## config.mk

```make
export PLATFORM = ihp-sg13g2
export DESIGN_NAME = mux16_rr_sched
export DESIGN_NICKNAME = d
export VERILOG_FILES = /design/src/rtl/mux16_sched_pkg.sv /design/src/rtl/mux16_rr_pick.sv /design/src/rtl/mux16_rr_sched.sv
export SDC_FILE = /design/constraint.sdc
export NUM_CORES = 1
export LEC_CHECK = 0
export ABC_AREA = 1
export BUFFER_PORTS_ARGS = -buffer_cell sg13g2_buf_4
export CAP_MARGIN = 10
export CORE_MARGIN = 20
export CORE_UTILIZATION = 55
export CTS_CLUSTER_SIZE = 4
export DETAILED_ROUTE_END_ITERATION = 8
export PLACE_DENSITY = 0.78
export SKIP_CTS_REPAIR_TIMING = 1
export SLEW_MARGIN = 20
export SYNTH_ARGS = -nofsm -noshare
export SYNTH_HDL_FRONTEND = slang
export SYNTH_SLANG_ARGS = --single-unit
```

## constraint.sdc

```tcl
create_clock -name clk -period 5.1 [get_ports clk]
set_input_delay 0.51 -clock clk [delete_from_list [all_inputs] [get_ports clk]]
set_output_delay 0.51 -clock clk [all_outputs]
set_load 0.02 [all_outputs]
```

## src/rtl/mux16_sched_pkg.sv

```systemverilog
// Shared constants and types for the 16-way round-robin mux scheduler.
package mux16_sched_pkg;

  localparam int unsigned N_REQ = 16;
  localparam int unsigned SEL_W = 4;

  typedef enum logic {IDLE, SERVE} sched_state_t;

  typedef logic [SEL_W-1:0] sel_t;

endpackage

```

## src/rtl/mux16_rr_pick.sv

```systemverilog
// Combinational round-robin picker: first set req bit scanning upward from ptr, wrapping at 15.
module mux16_rr_pick
  import mux16_sched_pkg::*;
(
  input  logic [N_REQ-1:0] req,
  input  sel_t             ptr,
  output logic             any,
  output sel_t             winner
);

  logic [N_REQ-1:0] rot;
  sel_t             off;
  logic             found;

  // Rotating right by ptr puts requester ptr at bit 0, so the lowest set bit is the winner's offset.
  always_comb begin
    rot   = N_REQ'({req, req} >> ptr);
    off   = '0;
    found = 1'b0;
    for (int unsigned i = 0; i < N_REQ; i++) begin
      if (rot[i] && !found) begin
        found = 1'b1;
        off   = SEL_W'(i);
      end
    end
  end

  assign any    = |req;
  assign winner = ptr + off;

endmodule

```

## src/rtl/mux16_rr_sched.sv

```systemverilog
// Round-robin scheduler owning the select of a shared 16:1 one-bit mux, with bounded bursts per grant.
// Optional input `lock` (suspends the burst limit) is compiled in with MUX16_SCHED_LOCK_EN.
module mux16_rr_sched
  import mux16_sched_pkg::*;
#(
  parameter int unsigned HOLD_MAX = 4
) (
  input  logic             clk,
  input  logic             rst,
  input  logic [N_REQ-1:0] req,
  input  logic [N_REQ-1:0] data_in,
  input  logic             out_ready,
`ifdef MUX16_SCHED_LOCK_EN
  input  logic             lock,
`endif
  output logic [SEL_W-1:0] sel,
  output logic [N_REQ-1:0] grant,
  output logic             out_valid,
  output logic             out_data,
  output logic             busy
);

  localparam logic [3:0] CNT_LAST = 4'(HOLD_MAX - 1);

  sched_state_t     state_q, state_d;
  sel_t             sel_q, sel_d;
  sel_t             ptr_q, ptr_d;
  logic [N_REQ-1:0] grant_q, grant_d;
  logic [3:0]       cnt_q, cnt_d;

  logic any;
  sel_t winner;
  logic serving;
  logic xfer;
  logic hold_done;

  mux16_rr_pick u_pick (
    .req    (req),
    .ptr    (ptr_q),
    .any    (any),
    .winner (winner)
  );

  assign serving = (state_q == SERVE);
  assign xfer    = serving && out_ready;

  // cnt saturates, so >= keeps the limit meaningful after a long locked burst.
`ifdef MUX16_SCHED_LOCK_EN
  assign hold_done = (cnt_q >= CNT_LAST) && !lock;
`else
  assign hold_done = (cnt_q >= CNT_LAST);
`endif

  always_comb begin
    state_d = state_q;
    sel_d   = sel_q;
    ptr_d   = ptr_q;
    grant_d = grant_q;
    cnt_d   = cnt_q;
    case (state_q)
      IDLE: begin
        if (any) begin
          state_d = SERVE;
          sel_d   = winner;
          grant_d = N_REQ'(1) << winner;
          cnt_d   = '0;
        end
      end
      SERVE: begin
        if (!req[sel_q] || (xfer && hold_done)) begin
          state_d = IDLE;
          grant_d = '0;
          ptr_d   = sel_q + sel_t'(1);
          cnt_d   = '0;
        end else if (xfer && (cnt_q != '1)) begin
          cnt_d = cnt_q + 4'd1;
        end
      end
    endcase
  end

  always_ff @(posedge clk) begin
    if (rst) begin
      state_q <= IDLE;
      sel_q   <= '0;
      ptr_q   <= '0;
      grant_q <= '0;
      cnt_q   <= '0;
    end else begin
      state_q <= state_d;
      sel_q   <= sel_d;
      ptr_q   <= ptr_d;
      grant_q <= grant_d;
      cnt_q   <= cnt_d;
    end
  end

  assign sel       = sel_q;
  assign grant     = grant_q;
  assign out_valid = serving;
  assign busy      = serving;
  assign out_data  = serving & data_in[sel_q];

endmodule

```

==> flow_metrics.tcl, run 1 <==
set metrics [dict create \
    power.leakage_nw 211.8 \
    wl_metal2_um 5876 \
    die-area_mm2 0.01891 \
    synth_common_cells "nand3_1, nand2_1, a21oi_1" \
    row_count 25 \
    tightest_slew_ns 0.3273 \
    dp_hpwl_um 9769 \
    die_x_um 137.5 \
    first_pass_iters 4 \
    num_antenna_cells 0 \
    viasPerCell 5.800 \
    yosys.area.top_type_share_pct 27.16 \
    cts_tree "done" \
    slew_viol_final 0 \
    yosysWarnings 1 \
    drtIter0Drc 255 \
    crit_family "simple AND/OR/NAND/NOR gates" \
    synthFlopType "dfrbpq_1" \
    initial_utilization_pct 57.09 \
    synth_cell_type_count 30 \
    worstPathArrival_ns 2.64 \
    crit_type "reg2reg" \
    cp-end-kind "flop" \
    regToRegSetupSlack_ns 2.55 \
    io_pins 58 \
    ctsRootBufferMaster "buf_4" \
    worst_clock_skew_ns 0.004647 \
    routed_wl_um 11730 \
    num_vias 3196 \
    cp-endpoint "grant[4]" \
    finalCritPeriodShare_pct 50.05 \
    ys_seq_area_share_pct 27.16 \
    io_buffers 57 \
    cts.path.max_buffers 2 \
    drc_errors 0 \
    worstReg2RegStart "ptr_q[0]" \
    cp.required_ns 5.19 \
    drive_above_1_share_pct 18.15 \
    crit_path_frequent_cell "nand2_2" \
    place_congestion 0.5553 \
    cap_violations 0 \
    grt_pass1_wl_um 19200 \
    final_nets 585 \
    synth_area_leaders "dfrbpq_1, nand3_1, nand2_1, a21oi_1, nand2_2" \
    max-slew-margin-rel_pct 86.94 \
    grt.total_usage_pct 8.678 \
    yosys.cell_count.top_type "nand3_1" \
    coreArea_mm2 0.009163 \
    path_clk_slew_ns 0.04 \
    num-fill-cells 499 \
    cp_cell_sequence "buf_1, buf_1, nand2_1, nand3_1, nand3_1, nand3_1, nand2_1, nand2_2, nor2_1, nand2_2, nor2_2, nand2_2, nor2b_1, nand2_1, xnor2_1, nand2_2, nand2_2, nand2_1, nand2_2, buf_1, nand2_1, a21oi_2" \
    vdd_drop_max_uv 3048 \
    setup_viol 0 \
    wire_per_inst_um 21.28 \
    die_h_um 137.5 \
    route.metal4.wl_um 376 \
    drtAntennaViolNets 0 \
    critical_path_depth 22 \
    fin_crit_ns 2.553 \
    avgSynthCellArea_um2 11.65 \
    wl_metal3_um 5475 \
    reg2reg_depth 22 \
    numCtsBuffers 9 \
    ys_seq_elements 29 \
    tap_cells 0 \
    grt_pass1_vias 3223 \
    hold_path_class "reg2reg" \
    rsz0062_at_grt "false" \
    syn_inst 449 \
    antenna_found_initial 0 \
    crit_path_max_incr_delay_ns 0.33 \
    fin_util_pct 68.55 \
    hold_viol_final 0 \
    drv_fanout 0 \
    syn-cell-area_mm2 0.005231 \
    synth_top_area_cell "dfrbpq_1" \
    status "finished, final reports clean" \
    max_freq_ghz 0.3918 \
    cp_num_buf_inv 3 \
    clk_latency_ns 0.21 \
    crit_fanout 8 \
    fin_tns_setup_ns 0 \
    cts_sinks 29 \
    timing.rr.end "grant[4]" \
    htree_levels 3 \
    setup.worst_path.start "ptr_q[0]" \
    area_growth_pct 20.08 \
    p_per_area_mw_per_mm2 214.9 \
    grt-ovfl-total 0 \
    cpMaxStageDelayCell "dfrbpq_1" \
    critPathLaunchType "flop" \
    grt_max_degree 9 \
]
==> through the flow <==
step | cells | power (W) | cell area [µm²] | setup WS (ns) | hold slack (ns)
floorplan | 477 | 0.001047 | 5434 | 3.092 | 0.2667
detailed placement | 539 | 0.001220 | 6134 | 2.600 | 0.2885
global placement | 539 | 0.001206 | 6134 | 2.648 | 0.2821
CTS | 551 | 0.001345 | 6281 | 2.582 | 0.2998
finish | 551 | 0.001350 | 6281 | 2.547 | 0.2990
global route | 551 | 0.001462 | 6281 | 2.282 | 0.3230
==> placed cells by master, fill, tap and decap left out, drive strengths merged <==
| cell type | count |
|---|---|
| and2 | 2 |
| a21oi | 40 |
| nand3 | 115 |
| tiehi | 29 |
| nor2b | 9 |
| nor2 | 23 |
| a21o | 1 |
| nor3 | 4 |
| nand2 | 130 |
| nand3b | 1 |
| buf | 92 |
| inv | 27 |
| o21ai | 14 |
| a22oi | 3 |
| nand2b | 16 |
| nor4 | 5 |
| xor2 | 1 |
| nand4 | 1 |
| xnor2 | 8 |
| dfrbpq | 29 |
| mux2 | 1 |
==> registers in the layout, indices dropped and copies added, names as in the netlist <==
signal  cells
busy        1
cnt_q       4
ptr_q       4
sel         4
grant      16
==> cell type report <==
type,count,area (µm²),area share (%)
multi-input combinational,374,3317,52.80
sequential,29,1421,22.62
timing repair buffer,83,1016,16.18
tie,29,210.5,3.351
inverter,24,170.6,2.715
clock buffer,9,130.6,2.080
clock inverter,3,16.33,0.2600
==> power breakdown <==
group	switching, W	internal, W	total, W
clock	0.0000535	0.0000661	0.000120
sequential	0.0000400	0.000374	0.000414
combinational	0.000511	0.000305	0.000816
==> per-layer routing <==
layer	vias to the layer above	GRT usage [%]	share of wire, %
Metal5	-	0	0
Metal2	1414	21.63	50
Metal1	1708	-	-
Metal4	0	0	3.2
Metal3	74	14.01	47
==> worst register-to-register path: stages (launching register included) <==
cell and delay, ns:
dfrbpq_1 0.33, buf_1 0.21, buf_1 0.20, nand2_1 0.11
nand3_1 0.07, nand3_1 0.14, nand3_1 0.07, nand2_1 0.12
nand2_2 0.07, nor2_1 0.04, nand2_2 0.04, nor2_2 0.05
nand2_2 0.03, nor2b_1 0.10, nand2_1 0.09, xnor2_1 0.19
nand2_2 0.11, nand2_2 0.05, nand2_1 0.06, nand2_2 0.06
buf_1 0.12, nand2_1 0.09, a21oi_2 0.06
==> cells by family (layout without fill, tap and decap cells) <==
family | count (synthesis) | count (layout) | share of synthesized area [%]
AND/OR/NAND/NOR | 306 | 306 | 49.91
other | 1 | 29 | 0.1387
multiplexers | 1 | 1 | 0.3469
XOR/XNOR | 9 | 9 | 2.497
buffers and inverters | 45 | 119 | 9.296
flip-flops | 29 | 29 | 27.16
AO/OA/AOI/OAI | 58 | 58 | 10.65
==> worst min-delay path by stage <==
stage,from,to,cells after the start
3_5_place_dp,cnt_q[1],cnt_q[1],2
4_1_cts,cnt_q[1],cnt_q[1],2
2_1_floorplan,cnt_q[1],cnt_q[1],2
5_1_grt,cnt_q[1],cnt_q[1],2
6_report,cnt_q[2],cnt_q[2],2
3_3_place_gp,cnt_q[1],cnt_q[1],2
No activity file was read; power rests on OpenSTA's default activity.
==> run 2: changes to the inputs <==
--- a/config.mk
+++ b/config.mk
@@ -5,14 +5,14 @@
 export SDC_FILE = /design/constraint.sdc
 export NUM_CORES = 1
 export LEC_CHECK = 0
-export ABC_AREA = 1
+export ABC_AREA = 0
 export BUFFER_PORTS_ARGS = -buffer_cell sg13g2_buf_4
 export CAP_MARGIN = 10
 export CORE_MARGIN = 20
-export CORE_UTILIZATION = 55
+export CORE_UTILIZATION = 53
 export CTS_CLUSTER_SIZE = 4
 export DETAILED_ROUTE_END_ITERATION = 8
-export PLACE_DENSITY = 0.78
+export PLACE_DENSITY = 0.79
 export SKIP_CTS_REPAIR_TIMING = 1
 export SLEW_MARGIN = 20
 export SYNTH_ARGS = -nofsm -noshare
==> constraint.sdc (replaced) <==
create_clock -name clk -period 2.1 [get_ports clk]
set_input_delay 0.21 -clock clk [delete_from_list [all_inputs] [get_ports clk]]
set_output_delay 0.21 -clock clk [all_outputs]
set_load 0.02 [all_outputs]
==> flow_metrics.tcl, run 2 <==
set metrics [dict create \
    cts_sinks 29 \
    final_nets 526 \
    cap_violations 0 \
    cp_cell_sequence "buf_8, mux4_1, a221oi_1, and4_1, a22oi_1, o21ai_1, nand3_1, a221oi_1, o21ai_1, mux2_1, o21ai_1, a21o_1" \
    grt-ovfl-total 0 \
    htree_levels 3 \
    ys_seq_elements 29 \
    fin_crit_ns 2.400 \
    crit_path_max_incr_delay_ns 0.27 \
    synth_top_area_cell "dfrbpq_1" \
    synth_area_leaders "dfrbpq_1, mux4_1, mux2_1, a21o_1, and2_1" \
    tap_cells 0 \
    crit_type "reg2reg" \
    finalCritPeriodShare_pct 114.3 \
    ys_seq_area_share_pct 27.66 \
    cts_tree "done" \
    hold_ws_ns 0.1202 \
    syn-cell-area_mm2 0.005137 \
    drc_errors 0 \
    violations "negative setup slack" \
    critPathLaunchType "flop" \
    num_vias 3096 \
    cts.path.max_buffers 2 \
    drtIter0Drc 229 \
    setup.worst_path.start "ptr_q[1]" \
    largest_register_ffs 16 \
    synth_common_cells "dfrbpq_1, nor2_1, and2_1, mux4_1, a21o_1" \
    timing.rr.end "grant[14]" \
    hold_path_class "in2reg" \
    grt.total_usage_pct 8.812 \
    row_count 25 \
    rsz0062_at_grt "true" \
    power.leakage_nw 194.9 \
    drive_above_1_share_pct 21.17 \
    die_x_um 138.4 \
    drv_fanout 0 \
    p_per_area_mw_per_mm2 446.3 \
    worst_clock_skew_ns 0.008562 \
    worstReg2RegStart "ptr_q[1]" \
    cp-endpoint "grant[14]" \
    antenna_found_initial 0 \
    place_congestion 0.5721 \
    reg2reg_depth 12 \
    fin_util_pct 74.59 \
    yosys.cell_count.top_type "dfrbpq_1" \
    cp.required_ns 2.20 \
    grt_pass1_wl_um 19170 \
    die_h_um 138.4 \
    crit_fanout 6 \
    die-area_mm2 0.01917 \
    layout_commonest_cell "buf_1" \
    area_growth_pct 34.37 \
    num_antenna_cells 0 \
    cpMaxStageDelayCell "mux4_1" \
    grt_max_degree 9 \
    tightest_slew_ns 0.2857 \
    postLayoutSetupSlackWorst_ns -0.2996 \
    status "complete, but fails checks" \
    syn_inst 315 \
    numCtsBuffers 9 \
    coreArea_mm2 0.009253 \
    layout_common_cells "buf_1, buf_4, tiehi, dfrbpq_1" \
    vdd_drop_max_uv 4518 \
    first_pass_iters 4 \
    wire_per_inst_um 25.55 \
    drtAntennaViolNets 0 \
    routed_wl_um 12670 \
    slew_viol_final 0 \
    max-slew-margin-rel_pct 88.61 \
    yosys.area.top_type_share_pct 27.66 \
    worstPathArrival_ns 2.50 \
    grt_pass1_vias 2984 \
    crit_path_frequent_cell "o21ai_1" \
    io_buffers 57 \
    yosysWarnings 1 \
    avgSynthCellArea_um2 16.31 \
    path_clk_slew_ns 0.04 \
    max_freq_ghz 0.4167 \
    dp_hpwl_um 9973 \
    setup_viol 20 \
    synth_cell_type_count 35 \
    hold_viol_final 0 \
    regToRegSetupSlack_ns -0.30 \
    clk_latency_ns 0.22 \
    viasPerCell 6.242 \
    initial_utilization_pct 55.51 \
    io_pins 58 \
    synthFlopType "dfrbpq_1" \
    cp-end-kind "flop" \
    ctsRootBufferMaster "buf_4" \
    fin_tns_setup_ns -4.643 \
]
## run 2: where the power goes
group          switching (W)  internal (W)  total [W]
clock               0.000149      0.000182   0.000332
combinational       0.000841      0.000944    0.00179
sequential         0.0000827      0.000881   0.000963
## run 2: worst min-delay path by stage
stage               depth (start not counted)  endpoint  startpoint
finish                                      2    sel[0]         rst
global route                                2    sel[0]         rst
CTS                                         2      busy         rst
detailed placement                          1  cnt_q[2]    cnt_q[2]
global placement                            1  cnt_q[3]    cnt_q[3]
floorplan                                   1  cnt_q[3]    cnt_q[3]
## run 2: kinds of logic (layout without fill, tap and decap cells)
kind of cell / Yosys count / in the layout / synth area share [%]
compound gates: 74 / 74 / 16.10
xor+xnor: 8 / 8 / 2.261
buf+inv: 45 / 198 / 8.832
flops: 29 / 29 / 27.66
mux: 43 / 43 / 24.94
other cells: 1 / 29 / 0.1413
simple gates: 115 / 115 / 20.07
## run 2: layer usage
layer	wire (µm)	track usage [%]
Metal4	827	0.4831
Metal2	6430	22.75
Metal5	23	0
Metal3	5391	13.26
## run 2: final cells by class
class | count | area, µm²
clock buffers | 13 | 159.7
flip-flops and latches | 29 | 1424
inverters | 12 | 65.32
multi-input cells | 240 | 3284
fillers | 425 | 2351
clock inverters | 3 | 16.33
tie cells | 29 | 210.5
repair buffers | 170 | 1742
## run 2: per-stage QoR
stage	cell area, µm²	std cells	setup WS (ns)	total power, W
global route	6902	496	-0.4443	0.003243
global placement	6594	468	-0.1443	0.002590
finish	6902	496	-0.2996	0.003080
CTS	6770	484	-0.2703	0.002979
detailed placement	6594	468	-0.2458	0.002636
floorplan	5362	343	-0.04210	0.002154
## run 2: critical path: cells and delay by family, from the launching register on
family | cells | cell delay (ns)
buffers and inverters | 1 | 0.11
flip-flops | 1 | 0.23
AO/OA/AOI/OAI | 7 | 1.15
AND/OR/NAND/NOR | 2 | 0.35
multiplexers | 2 | 0.43
==> run 3: changes to the inputs <==
--- a/config.mk
+++ b/config.mk
@@ -10,6 +10,7 @@
 export CAP_MARGIN = 10
 export CORE_MARGIN = 20
 export CORE_UTILIZATION = 53
+export CTS_BUF_LIST = sg13g2_buf_8
 export CTS_CLUSTER_SIZE = 4
 export DETAILED_ROUTE_END_ITERATION = 8
 export PLACE_DENSITY = 0.79
==> flow_metrics.tcl, run 3 (synthesis gave the netlist of run 2 again) <==
set metrics [dict create \
    holdPathEnd "sel[0]" \
    io_pins 58 \
    initial_utilization_pct 55.51 \
    num_antenna_cells 0 \
    worstPathArrival_ns 2.41 \
    violations "negative setup slack" \
    cts.path.max_buffers 2 \
    row_count 25 \
    status "complete, but fails checks" \
    hold_path_class "in2reg" \
    antenna_found_initial 0 \
    htree_levels 3 \
    critPathLaunchType "flop" \
    max-slew-margin-rel_pct 89.06 \
    regToRegSetupSlack_ns -0.25 \
    hold_depth 2 \
    crit_type "reg2reg" \
    power.leakage_nw 190.9 \
    dp_hpwl_um 9973 \
    grt_max_degree 9 \
    place_inst 468 \
    timing.rr.end "grant[10]" \
    slew_viol_final 0 \
    cts_sinks 29 \
    cp_cell_sequence "buf_8, mux4_1, a221oi_1, and4_1, a22oi_1, o21ai_1, nand3_1, a221oi_1, o21ai_1, mux2_1, o21ai_1, buf_2, a21o_1" \
    cap_violations 0 \
    worstReg2RegStart "ptr_q[1]" \
    p_per_area_mw_per_mm2 466.4 \
    die_h_um 138.4 \
    wire_per_inst_um 25.60 \
    path_clk_slew_ns 0.03 \
    largest_register_ffs 16 \
    ctsRootBufferMaster "buf_8" \
    layout_commonest_cell "buf_1" \
    fin_crit_ns 2.354 \
    tightest_slew_ns 0.2743 \
    hold_viol_final 0 \
    drtAntennaViolNets 0 \
    crit_fanout 6 \
    drive_above_1_share_pct 23.11 \
    grt_pass1_wl_um 19140 \
    crit_path_frequent_cell "o21ai_1" \
    num_vias 3105 \
    grt-ovfl-total 0 \
    max_freq_ghz 0.4248 \
    place_congestion 0.5721 \
    die-area_mm2 0.01917 \
    drc_errors 0 \
    final_nets 532 \
    fin_tns_setup_ns -4.021 \
    cts_tree "done" \
    place_area_mm2 0.006594 \
    hp-start "rst" \
    die_x_um 138.4 \
    viasPerCell 6.185 \
    cpMaxStageDelayCell "mux4_1" \
    fin_cells 502 \
    tap_cells 0 \
    rsz0062_at_grt "true" \
    layout_common_cells "buf_1, buf_4, tiehi, dfrbpq_1" \
    area_growth_pct 37.62 \
    finalCritPeriodShare_pct 112.1 \
    grt.total_usage_pct 8.759 \
    fin_area_mm2 0.007069 \
    postLayoutSetupSlackWorst_ns -0.2540 \
    dp_slack_ns -0.2458 \
    coreArea_mm2 0.009253 \
    numCtsBuffers 9 \
    clk_latency_ns 0.17 \
    setup_viol 19 \
    io_buffers 57 \
    hold_ws_ns 0.1753 \
    routed_wl_um 12850 \
    worst_clock_skew_ns 0.004434 \
    first_pass_iters 4 \
    vdd_drop_max_uv 6865 \
    crit_path_max_incr_delay_ns 0.26 \
    reg2reg_depth 13 \
    drtIter0Drc 207 \
    grt_pass1_vias 2998 \
    drv_fanout 0 \
    cp-end-kind "flop" \
    cp.required_ns 2.15 \
]
run 3: changes by cell type in the layout (fill, tap and decap cells not counted), sizes merged:
cell,before,now
buf,183,185
inv,15,19
run 3: final cells by class:
class	count	area, µm²
multi-input cells	240	3309
fillers	403	2185
repair buffers	176	1809
flip-flops and latches	29	1424
clock buffers	9	212.3
tie cells	29	210.5
inverters	12	65.32
clock inverters	7	38.10
run 3: how the worst max path moves through the flow:
stage | start | end | slack [ns] | cells past startpoint
floorplan | ptr_q[1] | grant[11] | -0.04 | 14
global placement | ptr_q[1] | grant[11] | -0.14 | 12
detailed placement | ptr_q[1] | grant[9] | -0.25 | 12
CTS | ptr_q[1] | grant[9] | -0.26 | 12
global route | ptr_q[1] | grant[10] | -0.44 | 17
finish | ptr_q[1] | grant[10] | -0.25 | 13
run 3: power by group:
group / total (W) / internal [W] / switching (W)
clock: 0.000503 / 0.000324 / 0.000179
combinational: 0.00183 / 0.000968 / 0.000858
sequential: 0.000967 / 0.000883 / 0.0000838
run 3: routing by layer:
layer   GRT usage (%)  routed length (µm)
Metal5              0                   0
Metal2          22.51                6623
Metal4         0.5314                 801
Metal3          13.22                5427
run 3: through the flow:
step / power, W / utilization, %
floorplan: 0.002154 / -
global placement: 0.002590 / 71.25
detailed placement: 0.002636 / 71.25
CTS: 0.003155 / 73.96
global route: 0.003453 / 76.39
finish: 0.003297 / 76.39
run 3: critical path, delay by kind of cell (launching register included):
kind / cells / cell delay (ns)
AOI/OAI and AO/OA: 7 / 1.01
buffers and inverters: 2 / 0.23
DFF: 1 / 0.22
muxes: 2 / 0.42
and+or+nand+nor: 2 / 0.36
